**config.mk**
```make
export PLATFORM = asap7
export DESIGN_NAME = conv_window_scheduler
export DESIGN_NICKNAME = d
export VERILOG_FILES = /design/src/rtl/conv_pkg.sv /design/src/rtl/conv_result_fifo.sv /design/src/rtl/conv_window_scheduler.sv
export SDC_FILE = /design/constraint.sdc
export NUM_CORES = 1
export LEC_CHECK = 0
export BUFFER_PORTS_ARGS = -buffer_cell BUFx2_ASAP7_75t_R
export CAP_MARGIN = 40
export CORE_MARGIN = 2
export CORE_UTILIZATION = 59
export CORNER = TC
export DETAILED_ROUTE_END_ITERATION = 10
export PLACE_DENSITY = 0.9
export SLEW_MARGIN = 25
export SYNTH_ARGS = -nofsm -noshare
export SYNTH_HDL_FRONTEND = slang
export SYNTH_SLANG_ARGS = --single-unit
export TNS_END_PERCENT = 5
```
**constraint.sdc**
```tcl
# times in ps, capacitances in fF
create_clock -name clk -period 985 [get_ports clk]
set_input_delay 197 -clock clk [delete_from_list [all_inputs] [get_ports clk]]
set_output_delay 197 -clock clk [all_outputs]
set_load 0.5 [all_outputs]
```
**src/rtl/conv_pkg.sv**
```systemverilog
// -----------------------------------------------------------------------------
// conv_pkg
// Shared constants, FSM state type and address helpers for the 5x5 Conv2D
// window scheduler. Geometry: 32x32 image, 5x5 kernel, 28x28 output map,
// 6 kernels. Output maps are stored back to back (784 words per kernel).
// -----------------------------------------------------------------------------
package conv_pkg;

    localparam int IMG_W        = 32;
    localparam int K            = 5;
    localparam int OUT_W        = IMG_W - K + 1;          // 28
    localparam int NUM_KERNELS  = 6;
    localparam int OUT_PIX      = OUT_W * OUT_W;          // 784
    localparam int ADDR_W       = 10;
    localparam int OUT_ADDR_W   = 13;
    localparam int MAX_INFLIGHT = 4;
    localparam int DATA_W       = 32;

    localparam int CNT_W        = $clog2(OUT_W);          // row/col counter width
    localparam int KERN_W       = 3;
    localparam int CREDIT_W     = $clog2(MAX_INFLIGHT + 1);

    typedef enum logic [1:0] {
        IDLE,
        ISSUE,
        DRAIN,
        FINISH
    } sched_state_t;

    // Top-left pixel of the window at output position (row, col).
    function automatic logic [ADDR_W-1:0] win_addr(
        input logic [CNT_W-1:0] row,
        input logic [CNT_W-1:0] col
    );
        return ADDR_W'(row) * ADDR_W'(IMG_W) + ADDR_W'(col);
    endfunction

    // Feature-map address of output pixel (row, col) of kernel kern.
    function automatic logic [OUT_ADDR_W-1:0] out_addr(
        input logic [KERN_W-1:0] kern,
        input logic [CNT_W-1:0]  row,
        input logic [CNT_W-1:0]  col
    );
        return OUT_ADDR_W'(kern) * OUT_ADDR_W'(OUT_PIX)
             + OUT_ADDR_W'(row)  * OUT_ADDR_W'(OUT_W)
             + OUT_ADDR_W'(col);
    endfunction

endpackage

```
**src/rtl/conv_result_fifo.sv**
```systemverilog
// -----------------------------------------------------------------------------
// conv_result_fifo
// Small synchronous FIFO holding Conv2D results until the output memory
// accepts them. A push into a full FIFO is accepted when a pop happens in the
// same cycle (the pop frees the slot).
// Ports:
//   clk, rst      clock, synchronous active-low reset
//   push, din     write request and data (dropped only if full without pop)
//   pop           read request (ignored when empty)
//   dout          current head entry
//   empty, full   occupancy flags
//   count         number of stored entries (0..DEPTH)
// -----------------------------------------------------------------------------
module conv_result_fifo #(
    parameter  int DEPTH = 4,
    parameter  int WIDTH = 32,
    localparam int CNT_W = $clog2(DEPTH + 1),
    localparam int PTR_W = (DEPTH > 1) ? $clog2(DEPTH) : 1
) (
    input  logic             clk,
    input  logic             rst,
    input  logic             push,
    input  logic             pop,
    input  logic [WIDTH-1:0] din,
    output logic [WIDTH-1:0] dout,
    output logic             empty,
    output logic             full,
    output logic [CNT_W-1:0] count
);

    logic [WIDTH-1:0] r_mem [DEPTH];
    logic [PTR_W-1:0] r_rd_ptr;
    logic [PTR_W-1:0] r_wr_ptr;
    logic [CNT_W-1:0] r_count;
    logic             w_do_push;
    logic             w_do_pop;

    function automatic logic [PTR_W-1:0] ptr_next(input logic [PTR_W-1:0] p);
        return (p == PTR_W'(DEPTH - 1)) ? '0 : p + PTR_W'(1);
    endfunction

    assign empty     = (r_count == '0);
    assign full      = (r_count == CNT_W'(DEPTH));
    assign count     = r_count;
    assign dout      = r_mem[r_rd_ptr];
    assign w_do_pop  = pop && !empty;
    assign w_do_push = push && (!full || w_do_pop);

    // NOTE: the storage array is deliberately not reset; only pointers and
    // count are. Stale words are never visible because empty gates the head.
    always_ff @(posedge clk) begin
        if (w_do_push) begin
            r_mem[r_wr_ptr] <= din;
        end
    end

    always_ff @(posedge clk) begin
        if (!rst) begin
            r_rd_ptr <= '0;
            r_wr_ptr <= '0;
            r_count  <= '0;
        end else begin
            if (w_do_push) begin
                r_wr_ptr <= ptr_next(r_wr_ptr);
            end
            if (w_do_pop) begin
                r_rd_ptr <= ptr_next(r_rd_ptr);
            end
            case ({w_do_push, w_do_pop})
                2'b10:   r_count <= r_count + CNT_W'(1);
                2'b01:   r_count <= r_count - CNT_W'(1);
                default: ;
            endcase
        end
    end

endmodule

```
**src/rtl/conv_window_scheduler.sv**
```systemverilog
// -----------------------------------------------------------------------------
// conv_window_scheduler
// Walks every 5x5 window of a 32x32 image for each of 6 kernels, issuing one
// window per cycle to the Conv2D datapath while credits allow, buffers the
// in-order results and writes them to the feature map at
// kernel*784 + row*28 + col under out_ready backpressure.
// Ports:
//   clk, rst                 clock, synchronous active-low reset
//   start                    run request pulse (only honoured in IDLE)
//   busy, done_pulse         run status; done_pulse marks the last write done
//   win_base, kernel_idx     window address/kernel, valid with conv_enable
//   conv_enable              window issue strobe
//   conv_done, conv_result   Conv2D result return (in issue order)
//   out_ready                output memory can accept a write
//   out_wr_en/addr/data      output memory write port
// -----------------------------------------------------------------------------
module conv_window_scheduler
    import conv_pkg::*;
(
    input  logic                  clk,
    input  logic                  rst,
    input  logic                  start,
    output logic                  busy,
    output logic                  done_pulse,
    output logic [ADDR_W-1:0]     win_base,
    output logic [KERN_W-1:0]     kernel_idx,
    output logic                  conv_enable,
    input  logic                  conv_done,
    input  logic [DATA_W-1:0]     conv_result,
    input  logic                  out_ready,
    output logic                  out_wr_en,
    output logic [OUT_ADDR_W-1:0] out_wr_addr,
    output logic [DATA_W-1:0]     out_wr_data
);

    localparam logic [CNT_W-1:0]  LAST_POS  = CNT_W'(OUT_W - 1);
    localparam logic [KERN_W-1:0] LAST_KERN = KERN_W'(NUM_KERNELS - 1);

    sched_state_t        r_state;
    logic                r_busy;
    logic                r_done_pulse;
    logic                r_conv_enable;
    logic [ADDR_W-1:0]   r_win_base;
    logic [KERN_W-1:0]   r_kernel_idx;

    // Issue-side position
    logic [CNT_W-1:0]    r_col;
    logic [CNT_W-1:0]    r_row;
    logic [KERN_W-1:0]   r_kern;

    // Write-side position
    logic [CNT_W-1:0]    r_wcol;
    logic [CNT_W-1:0]    r_wrow;
    logic [KERN_W-1:0]   r_wkern;

    logic [CREDIT_W-1:0] r_inflight;

    logic [CREDIT_W:0]   w_credits_used;
    logic                w_issue;
    logic                w_last_issue;
    logic                w_done_ok;
    logic                w_wr_accept;
    logic [DATA_W-1:0]   w_fifo_dout;
    logic                w_fifo_empty;
    logic                w_fifo_full;
    logic [CREDIT_W-1:0] w_fifo_count;

    // A window holds a credit from issue until its result leaves the FIFO,
    // so inflight + buffered can never exceed the FIFO depth.
    assign w_credits_used = {1'b0, r_inflight} + {1'b0, w_fifo_count};
    assign w_issue        = (r_state == ISSUE)
                         && (w_credits_used < (CREDIT_W + 1)'(MAX_INFLIGHT));
    assign w_last_issue   = (r_kern == LAST_KERN) && (r_row == LAST_POS)
                         && (r_col == LAST_POS);
    // A result with nothing outstanding is a protocol violation: drop it.
    assign w_done_ok      = conv_done && (r_inflight != '0);
    assign w_wr_accept    = !w_fifo_empty && out_ready;

    conv_result_fifo #(
        .DEPTH (MAX_INFLIGHT),
        .WIDTH (DATA_W)
    ) u_result_fifo (
        .clk   (clk),
        .rst   (rst),
        .push  (w_done_ok),
        .pop   (w_wr_accept),
        .din   (conv_result),
        .dout  (w_fifo_dout),
        .empty (w_fifo_empty),
        .full  (w_fifo_full),
        .count (w_fifo_count)
    );

    // Control FSM plus issue-side counters and registered issue outputs.
    // NOTE: every clocked block uses non-blocking assignments so all
    // registers update from the same pre-edge values.
    always_ff @(posedge clk) begin
        if (!rst) begin
            r_state       <= IDLE;
            r_busy        <= 1'b0;
            r_done_pulse  <= 1'b0;
            r_conv_enable <= 1'b0;
            r_win_base    <= '0;
            r_kernel_idx  <= '0;
            r_col         <= '0;
            r_row         <= '0;
            r_kern        <= '0;
        end else begin
            r_done_pulse  <= 1'b0;
            r_conv_enable <= 1'b0;
            case (r_state)
                IDLE: begin
                    if (start) begin
                        r_state <= ISSUE;
                        r_busy  <= 1'b1;
                        r_col   <= '0;
                        r_row   <= '0;
                        r_kern  <= '0;
                    end
                end
                ISSUE: begin
                    if (w_issue) begin
                        r_conv_enable <= 1'b1;
                        r_win_base    <= win_addr(r_row, r_col);
                        r_kernel_idx  <= r_kern;
                        if (w_last_issue) begin
                            r_state <= DRAIN;
                            r_col   <= '0;
                            r_row   <= '0;
                            r_kern  <= '0;
                        end else if (r_col == LAST_POS) begin
                            r_col <= '0;
                            if (r_row == LAST_POS) begin
                                r_row  <= '0;
                                r_kern <= r_kern + KERN_W'(1);
                            end else begin
                                r_row <= r_row + CNT_W'(1);
                            end
                        end else begin
                            r_col <= r_col + CNT_W'(1);
                        end
                    end
                end
                DRAIN: begin
                    if ((r_inflight == '0) && w_fifo_empty) begin
                        r_state      <= FINISH;
                        r_done_pulse <= 1'b1;
                        r_busy       <= 1'b0;
                    end
                end
                FINISH: begin
                    r_state <= IDLE;
                end
                default: begin
                    r_state <= IDLE;
                end
            endcase
        end
    end

    // Credit tracking and write-side position.
    always_ff @(posedge clk) begin
        if (!rst) begin
            r_inflight <= '0;
            r_wcol     <= '0;
            r_wrow     <= '0;
            r_wkern    <= '0;
        end else begin
            case ({w_issue, w_done_ok})
                2'b10:   r_inflight <= r_inflight + CREDIT_W'(1);
                2'b01:   r_inflight <= r_inflight - CREDIT_W'(1);
                default: ;
            endcase

            if (w_wr_accept) begin
                if (r_wcol == LAST_POS) begin
                    r_wcol <= '0;
                    if (r_wrow == LAST_POS) begin
                        r_wrow  <= '0;
                        r_wkern <= (r_wkern == LAST_KERN) ? '0 : r_wkern + KERN_W'(1);
                    end else begin
                        r_wrow <= r_wrow + CNT_W'(1);
                    end
                end else begin
                    r_wcol <= r_wcol + CNT_W'(1);
                end
            end
        end
    end

    assign busy        = r_busy;
    assign done_pulse  = r_done_pulse;
    assign conv_enable = r_conv_enable;
    assign win_base    = r_win_base;
    assign kernel_idx  = r_kernel_idx;
    assign out_wr_en   = !w_fifo_empty;
    assign out_wr_addr = out_addr(r_wkern, r_wrow, r_wcol);
    // FIFO storage is not reset, so mask the head while nothing is buffered.
    assign out_wr_data = w_fifo_empty ? '0 : w_fifo_dout;

endmodule

```
**Word level (Yosys, flattened, before mapping)**

Memories as Yosys holds them, arrays and structs flattened. A register that Yosys moved wholly into a read port is not among the register bits.
Index checks and enable logic that the tools add are counted.

- Add/sub/neg operators: 16
- Multipliers: 2
- Div/mod/pow operators: 0
- $lt $le $gt $ge: 1
- Equal/unequal tests: 22
- Shift operators: 0
- Mux-type cells: 38
- Bitwise operators: 0
- Reductions and logical operators: 29

Operator list:

| operator | number |
|---|---|
| $mux 5 | 10 |
| $mux 32 | 1 |
| $add 5x1->5 const B | 4 |
| $eq 5x5->1 const B | 4 |
| $pmux 5 s2 | 2 |
| $mux 3 | 6 |
| $pmux 3 s2 | 3 |
| $mux 2 | 8 |
| $add 13x10->13 | 1 |
| $add 13x5->13 | 1 |
| $add 3x1->3 const B | 4 |
| $eq 2x2->1 const B | 6 |
| $add 10x5->10 | 1 |
| $eq 3x3->1 const B | 3 |
| $mul 3x6->9 const B | 1 |
| $reduce_and 3->1 | 3 |
| $logic_and 1x1->1 | 8 |
| $mul 5x3->8 const B | 1 |
| $ne 2x2->1 const B | 4 |
| $pmux 2 s4 | 1 |
| $reduce_and 2->1 | 4 |
| $reduce_and 4->1 | 2 |
| $reduce_bool 2->1 | 4 |
| $eq 2x1->1 const B | 3 |
| 13 further kinds | 23 |

- Flip-flop bits (word level): 54
- Latch bits: 0
- Bits in writable memories: 128
- ROM bits: 0
- Bits of input ports: 37
- Word-level logic and storage cells: 125
- Memories kept: 1

Memories:

| memory | depth | bits a word | read ports | clocked after Yosys merged registers in | write ports | line | source |
|---|---|---|---|---|---|---|---|
| u_result_fifo.r_mem | 4 | 32 | 1 | 1 | 1 | conv_result_fifo.sv:31 | `logic [WIDTH-1:0] r_mem [DEPTH];` |

**Depth between registers and ports, before layout**

Gate-level depths: netlist of run 1.

- Word-level depth: 8
- Depth in mapped cells: 16
- Depth with buffers taken out: 14

**Cells and area by module**

Synthesis of run 1 repeated with hierarchy kept, for this count alone.

- Cell total of the unflattened synthesis: 1180
- Area, all modules: 142.170 µm²

Modules (own cells, without submodules):

| module | instances | cells an instance | area each (µm²) | sequential area each (µm²) |
|---|---|---|---|---|
| conv_result_fifo | 1 | 755 | 92.321 | 39.949 |
| conv_window_scheduler | 1 | 425 | 49.849 | 13.705 |

**Worst setup path before layout of run 1**

Ideal clock, no wire load.

- Path kind: register to output
- Start point: register r_wrow[2]
- End point: output port out_wr_addr[11]
- Arrival: 564.0 ps
- Required time: 788.0 ps
- Path slack: 224.0 ps
- Cell stages (with the launch flop): 13
- Buffers on the path: 1
- Cell sequence: DFFHQNx1 -> FAx1 -> AO32x1 -> BUFx2 -> XOR2x2 -> FAx1 -> INVx1 -> NAND2x1 -> OR5x1 -> AND2x2 -> AO21x1 -> AO221x1 -> OA211x2

- Word-level cells in the longest chain between the ends: 3

Ends and longest elaborated chain:

| item | line | source |
|---|---|---|
| start, declared | conv_window_scheduler.sv:53 | `logic [CNT_W-1:0] r_wrow;` |
| start signal, assigned | conv_window_scheduler.sv:182 | `r_wrow <= r_wrow + CNT_W'(1);` |
| $mul 5x3->8 | conv_pkg.sv:45 | `+ OUT_ADDR_W'(row) * OUT_ADDR_W'(OUT_W)` |
| $add 13x10->13 | conv_pkg.sv:45 |  |
| $add 13x5->13 | conv_pkg.sv:46 | `+ OUT_ADDR_W'(col);` |
| end, declared | conv_window_scheduler.sv:32 | `output logic [OUT_ADDR_W-1:0] out_wr_addr,` |

Every way passes these cells.

**Worst setup path after layout of run 1**

- Start point: register r_wrow[3]
- End point: output port out_wr_addr[11]

The elaborated chain is that of the path after synthesis.

==> flow_summary.ini, run 1 <==
[synthesis]
yosys_most_used_dff = DFFHQNx1
synthArstFlopShare_pct = 0
ys_warn_count = 1
yosys.area.top_type = DFFHQNx1
synth_area_per_cell_um2 = 0.125
seq_area_frac_synth_pct = 39.9
netlist-cell-type-count = 36
synth.net_count = 1119
ys_ff_latch = 184
synthTopCellsByArea = DFFHQNx1, AO21x1, NOR2x1
synth_cells = 1075
syn_area_um2 = 135
synth.top_cell.area_share_pct = 39.9

[clock_network]
ctsHoldBuffers = 0
cts_root_buf = BUFx4
htree_levels = 4
clk_latency_ps = 86
cts_buffers = 17
cts_sinks = 184
cts_tree = built
cts_buffer_depth = 2
cts_resized = 0
clkTransAtPathRegs_ps = 21

[layout]
area_growth_pct = 10.7
fillers = 1095
diodes = 0
drive_above_1_share_pct = 30.4
final_area_um2 = 149
final_common_cell = DFFHQNx1
mostFrequentLayoutCells = DFFHQNx1, NOR2x1, AO21x1, INVx1, BUFx2
fin_nets = 1175

[global_routing]
grt_use_total_pct = 7.72
grt_max_degree = 69
overflow = 0
grt_pass1_wl_um = 3800
grt_pass1_vias = 8056

[timing]
setup_violations = 0
fin_crit_ps = 936
fmax_mhz = 1070
clock_skew_ps = 6.79
worst_pin_slew_ps = 224
min_period_over_period_pct = 95.0
tns_ps = 0
rsz0062_at_grt = no
maxSlewHeadroom_pct = 30.0
hold_viol = 0
slew_violations = 0

[die]
start_util_pct = 60.4
row_count = 55
fp.coreArea_um2 = 223
die_area_um2 = 365
ios = 99
die_h_um = 19.1
die_w_um = 19.1

[detailed_routing]
detail-route-antenna-nets = 0
drtIter0Drc = 218
vias_per_cell = 7.11
first_pass_iters = 4
wl_m2_um = 921
routedWlPerCell_um = 1.89
dr_wl_m4_um = 213
routed-wl-m3_um = 1150
drc = 0
route.vias.total = 8907
routed_wl_um = 2370

[power_and_ir_drop]
p_leak_nw = 136
ir_worst_vdd_mv = 2.01
p_per_area_nw_per_um2 = 6230

[placement]
post_dp_cell_area_um2 = 141
hpwl_um = 1580
numPortBuffers = 98
gp_congestion = 0.536

[min_path]
min_path_type = flip-flop to flip-flop

[job]
max_cap_viol_count = 0

[setup_path]
arrival_ps = 739
critPathRequiredTime_ps = 788
cp_cell_sequence = FAx1 > AO32x1 > XOR2x2 > FAx1 > INVx1 > NAND2x1 > OR5x1 > AND2x2 > AO21x1 > AO221x1 > OA211x2 > BUFx2
worst_path_dominant_cell_family = compound AO/OA/AOI/OAI gates
worstSetupStartpointType = flip-flop
cp_max_fo = 12
max_stage_delay_ps = 97
cpMostUsedCell = FAx1
worstSetupPathType = flip-flop to output port
critPathSlowestCell = FAx1
cp_num_buf_inv = 2
endpoint_kind = output port

[status]
status = finished, final reports clean
[cells by family (layout without fill, tap and decap cells)]
| logic type | Yosys count | after routing | share of synthesized area, % |
|---|---|---|---|
| buf+inv | 197 | 265 | 8.13 |
| xor+xnor | 33 | 33 | 3.93 |
| fa+ha+maj | 10 | 10 | 1.35 |
| flops | 184 | 184 | 39.9 |
| compound gates | 310 | 310 | 23.9 |
| simple gates | 341 | 341 | 22.8 |
[per-stage QoR]
stage / std cells / power [W] / hold WS (ps) / utilization, % / worst slack [ps]
2_1_floorplan: 1075 / 0.000686 / 56.6 / - / 224
3_3_place_gp: 1210 / 0.000727 / 58.9 / 62.7 / 85.1
3_5_place_dp: 1215 / 0.000738 / 58.4 / 63.5 / 69.9
4_1_cts: 1248 / 0.000932 / 59.4 / 66.6 / 17.6
5_1_grt: 1253 / 0.000960 / 61.0 / 66.9 / 26.6
6_report: 1253 / 0.000929 / 59.7 / 66.9 / 48.8
[registers in the layout (all words and copies together), names as in the netlist, 5 cells and up, named ones only]
| register | cells |
|---|---|
| u_result_fifo.r_mem | 128 |
| win_base | 10 |
| r_row | 5 |
| r_wcol | 5 |
| r_wrow | 5 |
| r_col | 5 |
[worst paths after layout]
kind              slack (ps)  depth (start not counted)         endpoint                   start
setup / recovery          49                         12  out_wr_addr[11]               r_wrow[3]
hold / removal            60                          1      win_base[0]             win_base[0]
setup reg to reg         486                          8       r_wkern[2]  u_result_fifo.count[0]
hold reg to reg           60                          1      win_base[0]             win_base[0]
[cells in the mapped netlist (5+ instances only)]
library cell    n
BUFx2          75
OR4x1           5
AO21x1        147
FAx1            7
INVx1         118
XOR2x2          9
AO221x1         6
AOI21x1         9
NAND2x1        95
AND2x2         23
OAI21x1         8
AOI211x1        5
AND3x1         25
OR3x1          18
AND4x1          8
NOR2x1        147
OR2x2           9
XNOR2x2        24
OA21x2         46
DFFHQNx1      184
OA211x2        80
OR5x1           5
[layer usage]
metal	track usage [%]	up-vias
M6	0	0
M1	-	3647
M2	17.7	4758
M5	2.07	2
M3	15.4	420
M4	2.34	80
M7	0	-
[what timing repair did]
item | in CTS | in global routing
gates cloned | 0 | 0
setup endpoints to repair | 3 | 1
pin swaps | 1 | 1
setup buffers | 2 | 3
[area by class of cell]
| type | count | area, um2 | area share, % |
|---|---|---|---|
| inverters | 119 | 5.22 | 3.50 |
| clock buffers | 20 | 4.45 | 2.98 |
| repair buffers | 115 | 10.1 | 6.77 |
| clock inverters | 11 | 2.41 | 1.61 |
| well taps | 110 | 3.21 | 2.15 |
| flip-flops and latches | 184 | 53.7 | 36.0 |
| multi-input cells | 694 | 70.0 | 47.0 |
[report_power, final]
group          switching [W]  leakage, nW  internal, W
clock network      0.0000938         8.61     0.000104
logic               0.000127         86.4     0.000191
registers          0.0000616         41.3     0.000351
total               0.000282          136     0.000647
No activity file was read; power rests on OpenSTA's default activity.
==> inputs of run 2 (changes only) <==
MAX_ROUTING_LAYER = M5   (was unset)
RECOVER_POWER = 25   (was unset)
==> run 2 against run 1 <==
Clock power increased by 2%. Via count is 0.56% lower. Maximum frequency hardly changed. Sequential share of layout area is 0.16 points lower. Critical path depth unchanged. Clock-buffer cell count increased by 2. Global-route usage increased by 2.6 points. Die area unchanged. Utilization rose by 0.30 points. Combinational power is 1% higher. Wire length increased by 1.4%. Non-clock buffer count did not move. Largest cell class unchanged.
==> flow_summary.ini, run 2 (synthesis results as in run 1) <==
[status]
status = finished, final reports clean

[die]
ios = 99
die_w_um = 19.1
row_count = 55
die_area_um2 = 365
fp.coreArea_um2 = 223
die_h_um = 19.1
start_util_pct = 60.4

[timing]
worst_pin_slew_ps = 306
fmax_mhz = 1070
slew_violations = 0
clock_skew_ps = 5.88
tns_ps = 0
min_period_over_period_pct = 95.0
rsz0062_at_grt = no
fin_crit_ps = 936
hold_viol = 0
maxSlewHeadroom_pct = 4.48
setup_violations = 0

[global_routing]
grt_pass1_wl_um = 3900
grt_max_degree = 69
grt_pass1_vias = 8319
grt_use_total_pct = 10.3
overflow = 0

[layout]
mostFrequentLayoutCells = DFFHQNx1, NOR2x1, AO21x1, INVx1, BUFx2
max_flop_register = u_result_fifo.r_mem
final_common_cell = DFFHQNx1
area_growth_pct = 11.2
fin_nets = 1175
drive_above_1_share_pct = 30.3
largest_register_ffs = 128
diodes = 0
final_area_um2 = 150

[clock_network]
clk_latency_ps = 86
cts_buffer_depth = 2
cts_resized = 0
cts_sinks = 184
ctsHoldBuffers = 0
cts_root_buf = BUFx4
cts_buffers = 17
clkTransAtPathRegs_ps = 19
htree_levels = 4
cts_tree = built

[placement]
hpwl_um = 1610
numPortBuffers = 98
gp_congestion = 0.577
post_dp_cell_area_um2 = 142

[setup_path]
endpoint_kind = output port
critPathRequiredTime_ps = 788
worstSetupPathType = flip-flop to output port
ff2ff_path_depth = 8
cp_max_fo = 12
r2r-end = r_wkern[1]
r2r-start = u_result_fifo.count[0]
arrival_ps = 739
r2r_slack_ps = 390
worstSetupStartpointType = flip-flop

[power_and_ir_drop]
p_per_area_nw_per_um2 = 6240
p_int_w = 0.000652
comb_power_share_pct = 34.4
p_sw_w = 0.000282
clkPwrFrac_pct = 21.6
seqPwrFrac_pct = 44.0
ir_worst_vdd_mv = 2.02
p_sw_share_pct = 30.2
p_leak_nw = 137

[detailed_routing]
detail-route-antenna-nets = 0
wl_m2_um = 922
routedWlPerCell_um = 1.91
routed-wl-m3_um = 1170
first_pass_iters = 5
drc = 0
route.vias.total = 8857
dr_wl_m4_um = 214
drtIter0Drc = 258
vias_per_cell = 7.06
routed_wl_um = 2400

[min_path]
holdPathEnd = win_base[0]
min_path_type = flip-flop to flip-flop
whs_path_depth = 1
hold_start = win_base[0]

[job]
max_cap_viol_count = 0
run 2: per-layer routing:
layer / up-vias / share of wire, % / global-route usage [%]
M7: - / 0 / -
M6: 0 / 0 / -
M5: 0 / 3.8 / 2.23
M4: 88 / 8.9 / 2.63
M3: 388 / 49 / 15.8
M2: 4732 / 38 / 17.9
M1: 3649 / - / -
run 2: critical path, cell delays in order (launching register included):
cell,delay (ps)
DFFHQNx1,95
FAx1,99
AO32x1,90
XOR2x2,58
FAx1,74
INVx1,24
NAND2x1,14
OR5x1,55
AND2x2,29
AO21x1,25
AO221x1,30
OA211x2,37
BUFx2,20
run 2: area by class of cell:
cell class	instances	area, um2
Clock buffer	22	4.72
Clock inverter	10	2.81
Fill cell	1084	73.2
Inverter	119	5.22
Multi-Input combinational cell	694	69.8
Sequential cell	184	53.7
Tap cell	110	3.21
Timing Repair Buffer	115	10.3
run 2: timing repair:
action | in CTS | in global routing
endpoints found under the setup margin | 4 | 2
pin swaps | 1 | 1
setup buffers | 1 | 1
endpoints found under the hold margin | 0 | 0
run 2: how the worst max path moves through the flow:
stage / slack, ps / end / startpoint / depth (start not counted)
floorplan: 224 / out_wr_addr[11] / r_wrow[2] / 12
finish: 49 / out_wr_addr[11] / r_wrow[3] / 12
global placement: 85 / out_wr_addr[11] / r_wrow[3] / 13
CTS: 12 / out_wr_addr[11] / r_wrow[3] / 12
detailed placement: 71 / out_wr_addr[11] / r_wrow[3] / 13
global route: 24 / out_wr_addr[11] / r_wrow[3] / 12
run 2: through the flow:
step,util (%),instances,total power (W),setup WS (ps),hold slack (ps)
global placement,62.7,1210,0.000727,85.2,58.9
floorplan,-,1075,0.000686,224,56.6
finish,67.2,1254,0.000934,48.9,60.4
detailed placement,63.7,1216,0.000740,71.3,58.4
global route,67.2,1254,0.000966,23.7,61.1
CTS,67.1,1249,0.000938,12.4,59.5
run 2: power groups by stage:
stage / Clock (W) / Combinational [W] / Sequential, W
after global placement: 0 / 0.000306 / 0.000420
after detailed placement: 0 / 0.000318 / 0.000422
final: 0.000202 / 0.000322 / 0.000411
after global routing: 0.000210 / 0.000341 / 0.000414
after floorplan: 0 / 0.000277 / 0.000409
after CTS: 0.000203 / 0.000320 / 0.000414
